**src/rtl/imem_loader.sv**
```systemverilog
// Streams 32-bit instruction words into a byte-wide instruction memory, little-endian,
// holding the core off the memory until the program is loaded or the memory is full.
module imem_loader #(
  parameter int unsigned DEPTH_BYTES = 32,
  parameter int unsigned ADDR_W      = 5
) (
  input  logic              clk,
  input  logic              reset,
  input  logic              in_valid,
  output logic              in_ready,
  input  logic [31:0]       in_word,
  input  logic              in_last,
  output logic              wr_en,
  output logic [ADDR_W-1:0] wr_addr,
  output logic [7:0]        wr_data,
  output logic              cpu_hold,
  output logic              load_done,
  output logic              trunc_err,
  output logic [ADDR_W-2:0] word_count
);

  localparam int unsigned WcW = ADDR_W - 1;
  localparam logic [WcW-1:0] MaxWords = WcW'(DEPTH_BYTES / 4);

  localparam logic [1:0] StIdle  = 2'd0;
  localparam logic [1:0] StWrite = 2'd1;
  localparam logic [1:0] StDone  = 2'd2;

  logic [1:0]        state_q, state_d;
  logic [1:0]        idx_q, idx_d;
  logic [WcW-1:0]    word_count_q, word_count_d;
  logic              trunc_q, trunc_d;
  logic [31:0]       word_q, word_d;
  logic              last_q, last_d;
  logic [ADDR_W-1:0] addr_hold_q, addr_hold_d;
  logic [7:0]        data_hold_q, data_hold_d;

  logic [ADDR_W-1:0] cur_addr;
  logic [7:0]        cur_data;
  logic [WcW-1:0]    wc_inc;

  // word_count < DEPTH_BYTES/4 while writing, so its low bits form the word address.
  assign cur_addr = {word_count_q[WcW-2:0], idx_q};
  assign cur_data = word_q[8*idx_q +: 8];
  assign wc_inc   = word_count_q + WcW'(1);

  always_comb begin
    state_d      = state_q;
    idx_d        = idx_q;
    word_count_d = word_count_q;
    trunc_d      = trunc_q;
    word_d       = word_q;
    last_d       = last_q;
    addr_hold_d  = addr_hold_q;
    data_hold_d  = data_hold_q;
    case (state_q)
      StIdle: begin
        if (in_valid) begin
          word_d  = in_word;
          last_d  = in_last;
          idx_d   = 2'd0;
          state_d = StWrite;
        end
      end
      StWrite: begin
        addr_hold_d = cur_addr;
        data_hold_d = cur_data;
        idx_d       = idx_q + 2'd1;
        if (idx_q == 2'd3) begin
          word_count_d = wc_inc;
          if (last_q || (wc_inc == MaxWords)) begin
            state_d = StDone;
            if (!last_q) trunc_d = 1'b1;
          end else begin
            state_d = StIdle;
          end
        end
      end
      StDone: ;
      default: state_d = StIdle;
    endcase
  end

  always_ff @(posedge clk) begin
    if (reset) begin
      state_q      <= StIdle;
      idx_q        <= 2'd0;
      word_count_q <= '0;
      trunc_q      <= 1'b0;
      word_q       <= 32'd0;
      last_q       <= 1'b0;
      addr_hold_q  <= '0;
      data_hold_q  <= 8'd0;
    end else begin
      state_q      <= state_d;
      idx_q        <= idx_d;
      word_count_q <= word_count_d;
      trunc_q      <= trunc_d;
      word_q       <= word_d;
      last_q       <= last_d;
      addr_hold_q  <= addr_hold_d;
      data_hold_q  <= data_hold_d;
    end
  end

  // Address/data hold their last written values while idle for readable waveforms.
  assign in_ready   = (state_q == StIdle);
  assign wr_en      = (state_q == StWrite);
  assign wr_addr    = wr_en ? cur_addr : addr_hold_q;
  assign wr_data    = wr_en ? cur_data : data_hold_q;
  assign cpu_hold   = (state_q != StDone);
  assign load_done  = (state_q == StDone);
  assign trunc_err  = trunc_q;
  assign word_count = word_count_q;

endmodule

```
**config.mk**
```make
export PLATFORM = asap7
export DESIGN_NAME = imem_loader
export DESIGN_NICKNAME = d
export VERILOG_FILES = /design/src/rtl/imem_loader.sv
export SDC_FILE = /design/constraint.sdc
export NUM_CORES = 1
export LEC_CHECK = 0
export BUFFER_PORTS_ARGS = -buffer_cell BUFx2_ASAP7_75t_R
export CORE_MARGIN = 2.5
export CORE_UTILIZATION = 50
export CORNER = TC
export CTS_CLUSTER_SIZE = 14
export DETAILED_ROUTE_END_ITERATION = 8
export PLACE_DENSITY = 0.84
export SYNTH_ARGS = -nofsm -noshare
export SYNTH_HDL_FRONTEND = slang
export SYNTH_SLANG_ARGS = --single-unit
```
**constraint.sdc**
```tcl
# times in ps, capacitances in fF
create_clock -name clk -period 350 [get_ports clk]
set_input_delay 0 -clock clk [delete_from_list [all_inputs] [get_ports clk]]
set_output_delay 0 -clock clk [all_outputs]
set_load 5 [all_outputs]
```
==> results of run 1 <==
## metrics by stage
stage	total power [mW]	hold slack [ps]	cells	cell area, sq um	worst slack, ps
5_1_grt	0.429	11.4	497	49.7	3.62
6_report	0.419	12.4	497	49.7	14.3
4_1_cts	0.417	-34.5	494	49.4	15.2
2_1_floorplan	0.299	-5.29	282	36.9	122
3_5_place_dp	0.318	19.9	385	41.3	62.9
3_3_place_gp	0.317	20.0	385	41.3	69.6
## flip-flops by register name, indices dropped and copies added (netlist names)
name and cells:
word_q 32, data_hold_q 8, addr_hold_q 5, word_count 4
idx_q 2, state_q 2, last_q 1, trunc_err 1
## cell usage in the layout, fill, tap and decap left out
master,Yosys,layout
BUFx2,11,167
OA211x2,57,57
DFFHQNx1,55,55
INVx1,35,35
NAND2x1,36,35
AO21x1,18,18
OA21x2,12,12
OR3x1,11,11
AND3x1,8,8
AOI21x1,8,8
AND2x2,8,8
BUFx3,8,4
NAND2x2,1,2
OR2x2,2,2
NOR2x1,2,2
XNOR2x2,2,2
BUFx4f,0,2
AND2x4,1,1
INVx3,1,1
INVx2,1,1
OR4x1,1,1
OR5x1,1,1
OAI21x1,1,1
BUFx6f,0,1
## final timing paths
path	startpoint	end	slack, ps
max reg2reg	state_q[1]$_SDFFE_PP0P_	word_q[1]$_SDFFE_PP0P_	70
max	idx_q[1]$_SDFFE_PP0P_	wr_data[2]	14
min	reset	state_q[1]$_SDFFE_PP0P_	12
min reg2reg	trunc_err$_SDFFE_PP0P_	trunc_err$_SDFFE_PP0P_	53
## area by class of cell
class | instances | area, sq um
clock buffer | 8 | 0.671
fill | 350 | 21.8
inverter | 37 | 1.66
multi-input combinational | 169 | 17.2
sequential | 55 | 16.0
tap | 62 | 1.81
timing repair buffer | 166 | 12.2
## critical path, delay by kind of cell (launching register included)
kind	cells	cell delay, ps
AO/OA/AOI/OAI	2	56
buffers and inverters	2	79
flip-flops	1	92
AND/OR/NAND/NOR	2	47
## cell families (layout without fill, tap and decap cells)
kind of cell / after synthesis / after routing / share of synthesized area (%)
xor+xnor: 2 / 2 / 0.869
simple gates: 71 / 71 / 17.3
compound gates: 96 / 96 / 28.4
flops: 55 / 55 / 43.4
buf+inv: 58 / 211 / 9.99
## layer usage
layer / vias up / routed length, um / track usage [%]
M7: - / 0 / 0
M6: 0 / 0 / 0
M3: 193 / 425 / 11.7
M4: 35 / 94 / 2.07
M2: 1608 / 310 / 11.8
M1: 1268 / - / -
M5: 0 / 44 / 2.22
## report_power, final
part           switching, mW  internal (mW)  total, mW
combinational         0.0568         0.0652      0.122
sequential           0.00918          0.203      0.212
clock                 0.0564         0.0278     0.0842
total                  0.122          0.296      0.419
## repair_timing
item                       4_1_cts  5_1_grt
setup endpoints to repair        8        0
hold endpoints to repair        36        1
hold buffers                   101        3
resized for setup                1        0
==> flow_metrics.tcl, run 1 <==
set metrics [dict create \
    crit_fanout 19 \
    fin_tns_setup_ps 0 \
    finalSetupViolations 0 \
    critPathMaxStageDelay_ps 92 \
    hold_viol 0 \
    wl_um 875 \
    endpoint_kind "output port" \
    hold_class "input pin to flip-flop" \
    ctsRootBufferMaster "BUFx2" \
    hold_path_depth 6 \
    grt_pass1_wl_mm 1.38 \
    wl_per_cell_um 1.76 \
    routed-via-count 3104 \
    yosys.area.top_type "DFFHQNx1" \
    die_area_sq_um 185 \
    synth_most_common_cell "OA211x2" \
    vdd_drop_max_uv 2080 \
    htreeDepth 2 \
    synth.top_cells.by_area "DFFHQNx1 (43%), OA211x2 (18%), NAND2x1 (8.5%), AO21x1 (4.3%), INVx1 (4.1%)" \
    worst_r2r_path_depth 6 \
    crit_path_cell_trace "BUFx3 > NAND2x1 > OA211x2 > OR3x1 > OA21x2 > BUFx2" \
    netlist_instances 282 \
    hpwl_um 582 \
    die_w_um 13.6 \
    ys_top_cells_by_count "OA211x2 (57), DFFHQNx1 (55), NAND2x1 (36), INVx1 (35), AO21x1 (18)" \
    firstDrtPassIters 4 \
    period_share_pct 95.9 \
    rsz0062_at_grt "no" \
    layout.nets 470 \
    cp-start-kind "flip-flop" \
    clk_pin_slew_ps 46 \
    portBuffers 57 \
    routed_via_density 6.25 \
    yosysSeqAreaShare_pct 43.4 \
    grt_max_degree 34 \
    cp.required_ps 350 \
    synth_seq_cells 55 \
    status "finished clean" \
    start_util_pct 51.7 \
    drc 0 \
    cts_tree "built" \
    worstSetupPathType "flip-flop to output port" \
    p_leak_nw 43.7 \
    drv_slew 0 \
    gp_congestion 0.548 \
    slew_headroom_pct 58.7 \
    drive_gt1_share_pct 59.8 \
    ioPinCount 58 \
    finClkSkew_ps 5.07 \
    area_growth_pct 34.5 \
    synth_cell_types 23 \
    power_per_cell_area_nw_per_um2 8430 \
    cts.sinks 55 \
    overflow 0 \
    cts_setup_buffers 0 \
    drt_iter0_markers 92 \
    synth_top_area_share_pct 43.4 \
    core_area_sq_um 71.4 \
    ys_warn_count 1 \
    rows 31 \
    grt_usage_pct 5.71 \
    netlist_area_sq_um 36.9 \
    synth-main-ff-cell "DFFHQNx1" \
    arrival_ps 336 \
    cp_slowest_cell "DFFHQNx1" \
    syn_nets 318 \
    async_flop_share_pct 0 \
    tightest_slew_ps 132 \
    die_y_um 13.6 \
    period_needed_ps 336 \
    maxClockFrequency_ghz 2.98 \
    grt_pass1_vias 2908 \
    clockBufferDepth 2 \
    numCtsBuffers 5 \
    ant_nets 0 \
    postLayoutCoreUtil_pct 69.5 \
    insertion_delay_ps 59 \
    cap_violations 0 \
    avgSynthCellArea_sq_um 0.131 \
    diodes 0 \
]
(Power assumes the default switching activity.)
==> run 2, diff against run 1 <==
- SETUP_SLACK_MARGIN: not set -> 50.0
==> run 2 against run 1 <==
Worst hold slack worse by 0.54 ps. Sequential power about the same. Critical path type unchanged. Critical path depth unchanged. Critical endpoint is now wr_data[6]. Via count up 2.0%. Clock power about the same. First-iteration DRC count down 14%. Non-clock buffer count up 6. Register-to-register slack better by 12 ps. Largest power group unchanged. Wire length up 1.3%.
==> flow_metrics.tcl, run 2 (synthesis results as in run 1) <==
set metrics [dict create \
    gp_congestion 0.548 \
    cp.required_ps 350 \
    hpwl_um 582 \
    power_per_cell_area_nw_per_um2 8360 \
    grt_pass1_wl_mm 1.38 \
    p_leak_nw 45.6 \
    rsz0062_at_grt "yes" \
    top_regs "word_q (32), data_hold_q (8), addr_hold_q (5)" \
    wl_um 886 \
    portBuffers 57 \
    diodes 0 \
    layout_commonest_cell "BUFx2" \
    period_share_pct 84.6 \
    grt_usage_pct 5.73 \
    tightest_slew_ps 131 \
    drt-m2-wl_um 315 \
    area_growth_pct 36.7 \
    layout.nets 476 \
    wl_m3_um 430 \
    gr-usage-m4_pct 2.09 \
    largest_reg_flops 32 \
    firstDrtPassIters 4 \
    die_w_um 13.6 \
    period_needed_ps 296 \
    postLayoutCoreUtil_pct 70.7 \
    cts.sinks 55 \
    drt_iter0_markers 79 \
    cts_tree "built" \
    numCtsBuffers 5 \
    finalSetupViolations 0 \
    die_y_um 13.6 \
    finClkSkew_ps 5.40 \
    core_area_sq_um 71.4 \
    slew_headroom_pct 59.0 \
    ant_nets 0 \
    wl_m4_um 96 \
    routed_via_density 6.29 \
    grt_max_degree 34 \
    crit_fanout 10 \
    wl_per_cell_um 1.76 \
    final_cell_mix "BUFx2 (165), OA211x2 (57), DFFHQNx1 (51), INVx1 (35), NAND2x1 (35)" \
    drc 0 \
    grt_use_m3_pct 11.7 \
    hold_class "input pin to flip-flop" \
    overflow 0 \
    rows 31 \
    start_util_pct 51.7 \
    insertion_delay_ps 59 \
    htreeDepth 2 \
    cp-start-kind "flip-flop" \
    clockBufferDepth 2 \
    arrival_ps 296 \
    die_area_sq_um 185 \
    top_register "word_q" \
    worstSetupPathType "flip-flop to output port" \
    ioPinCount 58 \
    grt_util_m2_pct 11.9 \
    drv_slew 0 \
    grt_pass1_vias 2916 \
    status "finished clean" \
    ctsRootBufferMaster "BUFx2" \
    fin_tns_setup_ps 0 \
    clk_pin_slew_ps 47 \
    routed-via-count 3166 \
    endpoint_kind "output port" \
    hold_viol 0 \
    cap_violations 0 \
    drive_gt1_share_pct 61.2 \
    top_usage_layer "M2" \
    vdd_drop_max_uv 2160 \
    maxClockFrequency_ghz 3.38 \
]
run 2: cell types whose count changed in the layout (fill, tap and decap cells not counted):
cell,previous run,this run
DFFHQNx2,0,4
INVx2,1,0
BUFx3,4,8
BUFx6f,1,3
DFFHQNx1,55,51
INVx3,1,2
BUFx4f,2,4
BUFx2,167,165
run 2: timing repair:
action	in CTS	in global routing
resized for setup	7	8
setup buffers	4	1
hold buffers	101	3
setup endpoints to repair	9	7
hold endpoints to repair	36	1
gates cloned	0	1
pin swaps	1	0
run 2: final cells by class:
cell class                      instances  area (sq um)
Tap cell                               62          1.81
Multi-Input combinational cell        169          17.2
Sequential cell                        55          16.1
Fill cell                             334          21.0
Inverter                               37          1.68
Clock buffer                            8         0.671
Timing Repair Buffer                  172          13.0
run 2: final timing paths:
check | end | depth (start not counted) | slack, ps | startpoint
max | wr_data[6] | 6 | 54 | idx_q[0]$_SDFFE_PP0P_
min reg2reg | trunc_err$_SDFFE_PP0P_ | 1 | 53 | trunc_err$_SDFFE_PP0P_
min | state_q[1]$_SDFFE_PP0P_ | 6 | 12 | reset
max reg2reg | word_q[1]$_SDFFE_PP0P_ | 6 | 82 | state_q[1]$_SDFFE_PP0P_
run 2: per-stage QoR:
stage	hold slack [ps]	setup slack [ps]	power [mW]	instances	instance area [sq um]
final	11.9	54.1	0.422	503	50.5
after global routing	11.4	47.3	0.432	503	50.5
after CTS	-34.5	52.8	0.419	498	49.9
after detailed placement	19.9	62.9	0.318	385	41.3
after global placement	20.0	69.6	0.317	385	41.3
after floorplan	-5.29	122	0.299	282	36.9
run 2: critical path, cell delays in order (launching register included):
cell      delay (ps)
DFFHQNx2          72
BUFx3             31
NAND2x1           12
OA211x2           38
OR3x1             35
OA21x2            21
BUFx2             27
run 2: layer usage:
metal / vias up / part of all wire (%)
M7: - / 0
M6: 0 / 0
M5: 0 / 4.9
M4: 40 / 11
M3: 201 / 49
M2: 1645 / 36
M1: 1280 / -
run 2: where the power goes:
group	internal, mW	switching (mW)
registers	0.203	0.00849
clock network	0.0278	0.0567
logic	0.0672	0.0584
total	0.298	0.124
==> run 3, diff against run 2 <==
- ABC_AREA: not set -> 1
- PLACE_DENSITY: 0.84 -> 0.83
- clock period: 350 -> 290 ps (I/O delays scaled with it)
==> run 3 against run 2 <==
The flow now finishes with violations (hold timing). Worst setup slack worse by 43 ps. Via count is 5.2% higher. Cell area is 18% higher. Synthesized cell count is 3.9% higher. Cell count is 9.3% higher. Highest routed layer unchanged. Global-route usage is 0.15 points higher. Register-to-register slack worse by 47 ps. Worst hold slack worse by 12 ps. Count of clock-buffer cells in the layout is 2 lower. Sequential cell count stayed put.
==> flow_metrics.tcl, run 3 <==
set metrics [dict create \
    status "complete, but fails checks" \
    violations "hold timing" \
    ys_top_cells_by_count "AOI21x1 (60), DFFHQNx1 (55), OAI21x1 (50), NOR2x1 (22), INVx1 (20)" \
    synth_cell_types 26 \
    wl_per_cell_um 1.85 \
    grt_pass1_vias 3106 \
    rows 32 \
    tightest_slew_ps 84.9 \
    hold_class "input pin to flip-flop" \
    hp-start "in_word[15]" \
    hpwl_um 605 \
    insertion_delay_ps 63 \
    period_needed_ps 279 \
    reg2reg_slack_ps 36 \
    wl_mm 1.02 \
    arrival_ps 279 \
    top_register "word_q" \
    p_leak_nw 54.6 \
    cts_tree "built" \
    gp_congestion 0.542 \
    yosys.area_share.simple_pct 15.9 \
    cap_violations 0 \
    top_regs "word_q (32), data_hold_q (8), addr_hold_q (5)" \
    r2r-end "word_q[20]$_SDFFE_PP0P_" \
    layout.nets 521 \
    clk_pin_slew_ps 55 \
    area_growth_pct 45.6 \
    portBuffers 57 \
    maxClockFrequency_ghz 3.58 \
    drt-m2-wl_um 358 \
    async_flop_share_pct 0 \
    worstSetupPathType "flip-flop to output port" \
    grt_max_degree 29 \
    synth-xor-area-share_pct 0 \
    synth_compound_area_share_pct 35.3 \
    htreeDepth 2 \
    ant_nets 0 \
    rsz0062_at_grt "yes" \
    layout_commonest_cell "BUFx2" \
    ctsRootBufferMaster "BUFx2" \
    nFillCells 305 \
    cts.sinks 55 \
    die_area_sq_um 197 \
    drive_gt1_share_pct 52.5 \
    synth_seq_cells 55 \
    wl_m3_um 532 \
    grt_usage_pct 5.88 \
    slew_headroom_pct 73.5 \
    synth_most_common_cell "AOI21x1" \
    clockBufferDepth 2 \
    largest_reg_flops 32 \
    start_util_pct 52.7 \
    drv_slew 0 \
    reg2reg_from "state_q[1]$_SDFFE_PP0P_" \
    hold_path_end "word_q[15]$_SDFFE_PP0P_" \
    die_w_um 14.0 \
    seqCellArea_sq_um 16.1 \
    whs_ps -0.217 \
    netlist_instances 293 \
    overflow 0 \
    drt_iter0_markers 44 \
    routed_via_density 6.05 \
    synthAdderAreaFrac_pct 0 \
    synth.top_cells.by_area "DFFHQNx1 (39%), AOI21x1 (17%), OAI21x1 (14%), NOR2x1 (4.7%), NAND2x1 (4.1%)" \
    endpoint_kind "output port" \
    numCtsBuffers 5 \
    yosys.area.top_type "DFFHQNx1" \
    netlist_area_sq_um 40.8 \
    grt_pass1_wl_mm 1.52 \
    die_y_um 14.0 \
    finalSetupViolations 0 \
    wl_m4_um 93 \
    multi_input_comb_area_sq_um 21.2 \
    power_uw 534 \
    routed-via-count 3330 \
    ys_warn_count 1 \
    synth-main-ff-cell "DFFHQNx1" \
    firstDrtPassIters 4 \
    hold_path_depth 6 \
    cp-start-kind "flip-flop" \
    worst_r2r_path_depth 8 \
    fin_tns_setup_ps 0 \
    crit_fanout 28 \
    yosysSeqAreaShare_pct 39.3 \
    core_area_sq_um 77.4 \
    avgSynthCellArea_sq_um 0.139 \
    period_share_pct 96.3 \
    power_per_cell_area_nw_per_um2 8990 \
    hold_viol 1 \
    final_cell_mix "BUFx2 (157), AOI21x1 (60), DFFHQNx1 (54), OAI21x1 (50), BUFx3 (25)" \
    synth_top_area_share_pct 39.3 \
    vdd_drop_max_uv 2970 \
    cp.required_ps 290 \
    diodes 0 \
    drc 0 \
    synth_comb_area_leader "compound AO/OA/AOI/OAI gates" \
    ioPinCount 58 \
    finClkSkew_ps 8.71 \
    syn_nets 329 \
]
run 3: cell count changes after synthesis, moves of 5 or more:
cell and change:
AND3x1 -7, AO21x1 -10, AOI21x1 +52, BUFx2 -8, BUFx6f +5, INVx1 -15
NAND2x1 -17, NOR2x1 +20, OA211x2 -57, OA21x2 -7, OAI21x1 +49, OR3x1 -10
run 3: worst max path at each step:
| stage | startpoint | end | slack, ps | cells past startpoint |
|---|---|---|---|---|
| global route | idx_q[0]$_SDFFE_PP0P_ | wr_data[4] | 3 | 6 |
| detailed placement | state_q[1]$_SDFFE_PP0P_ | wr_data[7] | 27 | 6 |
| global placement | state_q[1]$_SDFFE_PP0P_ | wr_data[6] | 35 | 6 |
| finish | idx_q[0]$_SDFFE_PP0P_ | wr_data[2] | 11 | 6 |
| CTS | state_q[0]$_SDFFE_PP0P_ | wr_data[7] | 18 | 7 |
| floorplan | state_q[0]$_SDFFE_PP0P_ | addr_hold_q[2]$_SDFF_PP0_ | 71 | 6 |
run 3: critical path, stage by stage (launching register included):
cell      delay (ps)
DFFHQNx1          67
BUFx10            36
AND2x2            31
NOR2x1            15
OAI21x1           17
NAND2x1           16
BUFx2             29
run 3: power by group:
part / total [mW] / switching (mW) / internal (mW)
Sequential: 0.254 / 0.0119 / 0.242
Clock: 0.110 / 0.0741 / 0.0360
Combinational: 0.170 / 0.0844 / 0.0851
run 3: repair_timing:
action / CTS / global route
cloned: 2 / 6
endpoints found under the hold margin: 50 / 4
pin swaps: 1 / 1
resized for setup: 38 / 41
endpoints found under the setup margin: 56 / 47
setup buffers: 14 / 12
hold buffers: 101 / 4
run 3: final cells by class:
| class | count | area share [%] |
|---|---|---|
| multi-input cells | 193 | 35.8 |
| repair buffers | 204 | 30.4 |
| flip-flops and latches | 55 | 27.0 |
| well taps | 64 | 3.14 |
| inverters | 25 | 2.33 |
| clock buffers | 6 | 0.958 |
| clock inverters | 2 | 0.295 |
| repair inverters | 1 | 0.123 |
run 3: cell families (layout without fill, tap and decap cells):
kind of cell           after synthesis  after routing
AOI/OAI and AO/OA                  125            125
buffers and inverters               45            238
DFF                                 55             55
and+or+nand+nor                     68             68
run 3: metal layers:
metal | share of wire (%) | GRT usage (%) | vias to the layer above
M6 | 0 | 0 | 0
M4 | 9.2 | 2.58 | 40
M3 | 52 | 12.5 | 166
M2 | 35 | 11.9 | 1777
M1 | - | - | 1347
M5 | 3.0 | 1.44 | 0
M7 | 0 | 0 | -
run 3: per-stage QoR:
stage / util [%] / worst slack (ps) / std cells / area [sq um] / hold slack (ps)
detailed placement: 58.2 / 26.9 / 403 / 45.1 / 26.4
floorplan: - / 71.1 / 293 / 40.8 / 6.26
CTS: 72.1 / 17.8 / 528 / 55.9 / -11.8
global placement: 58.2 / 34.8 / 403 / 45.1 / 25.9
global route: 76.7 / 2.64 / 550 / 59.4 / 0.790
finish: 76.7 / 10.7 / 550 / 59.4 / -0.217
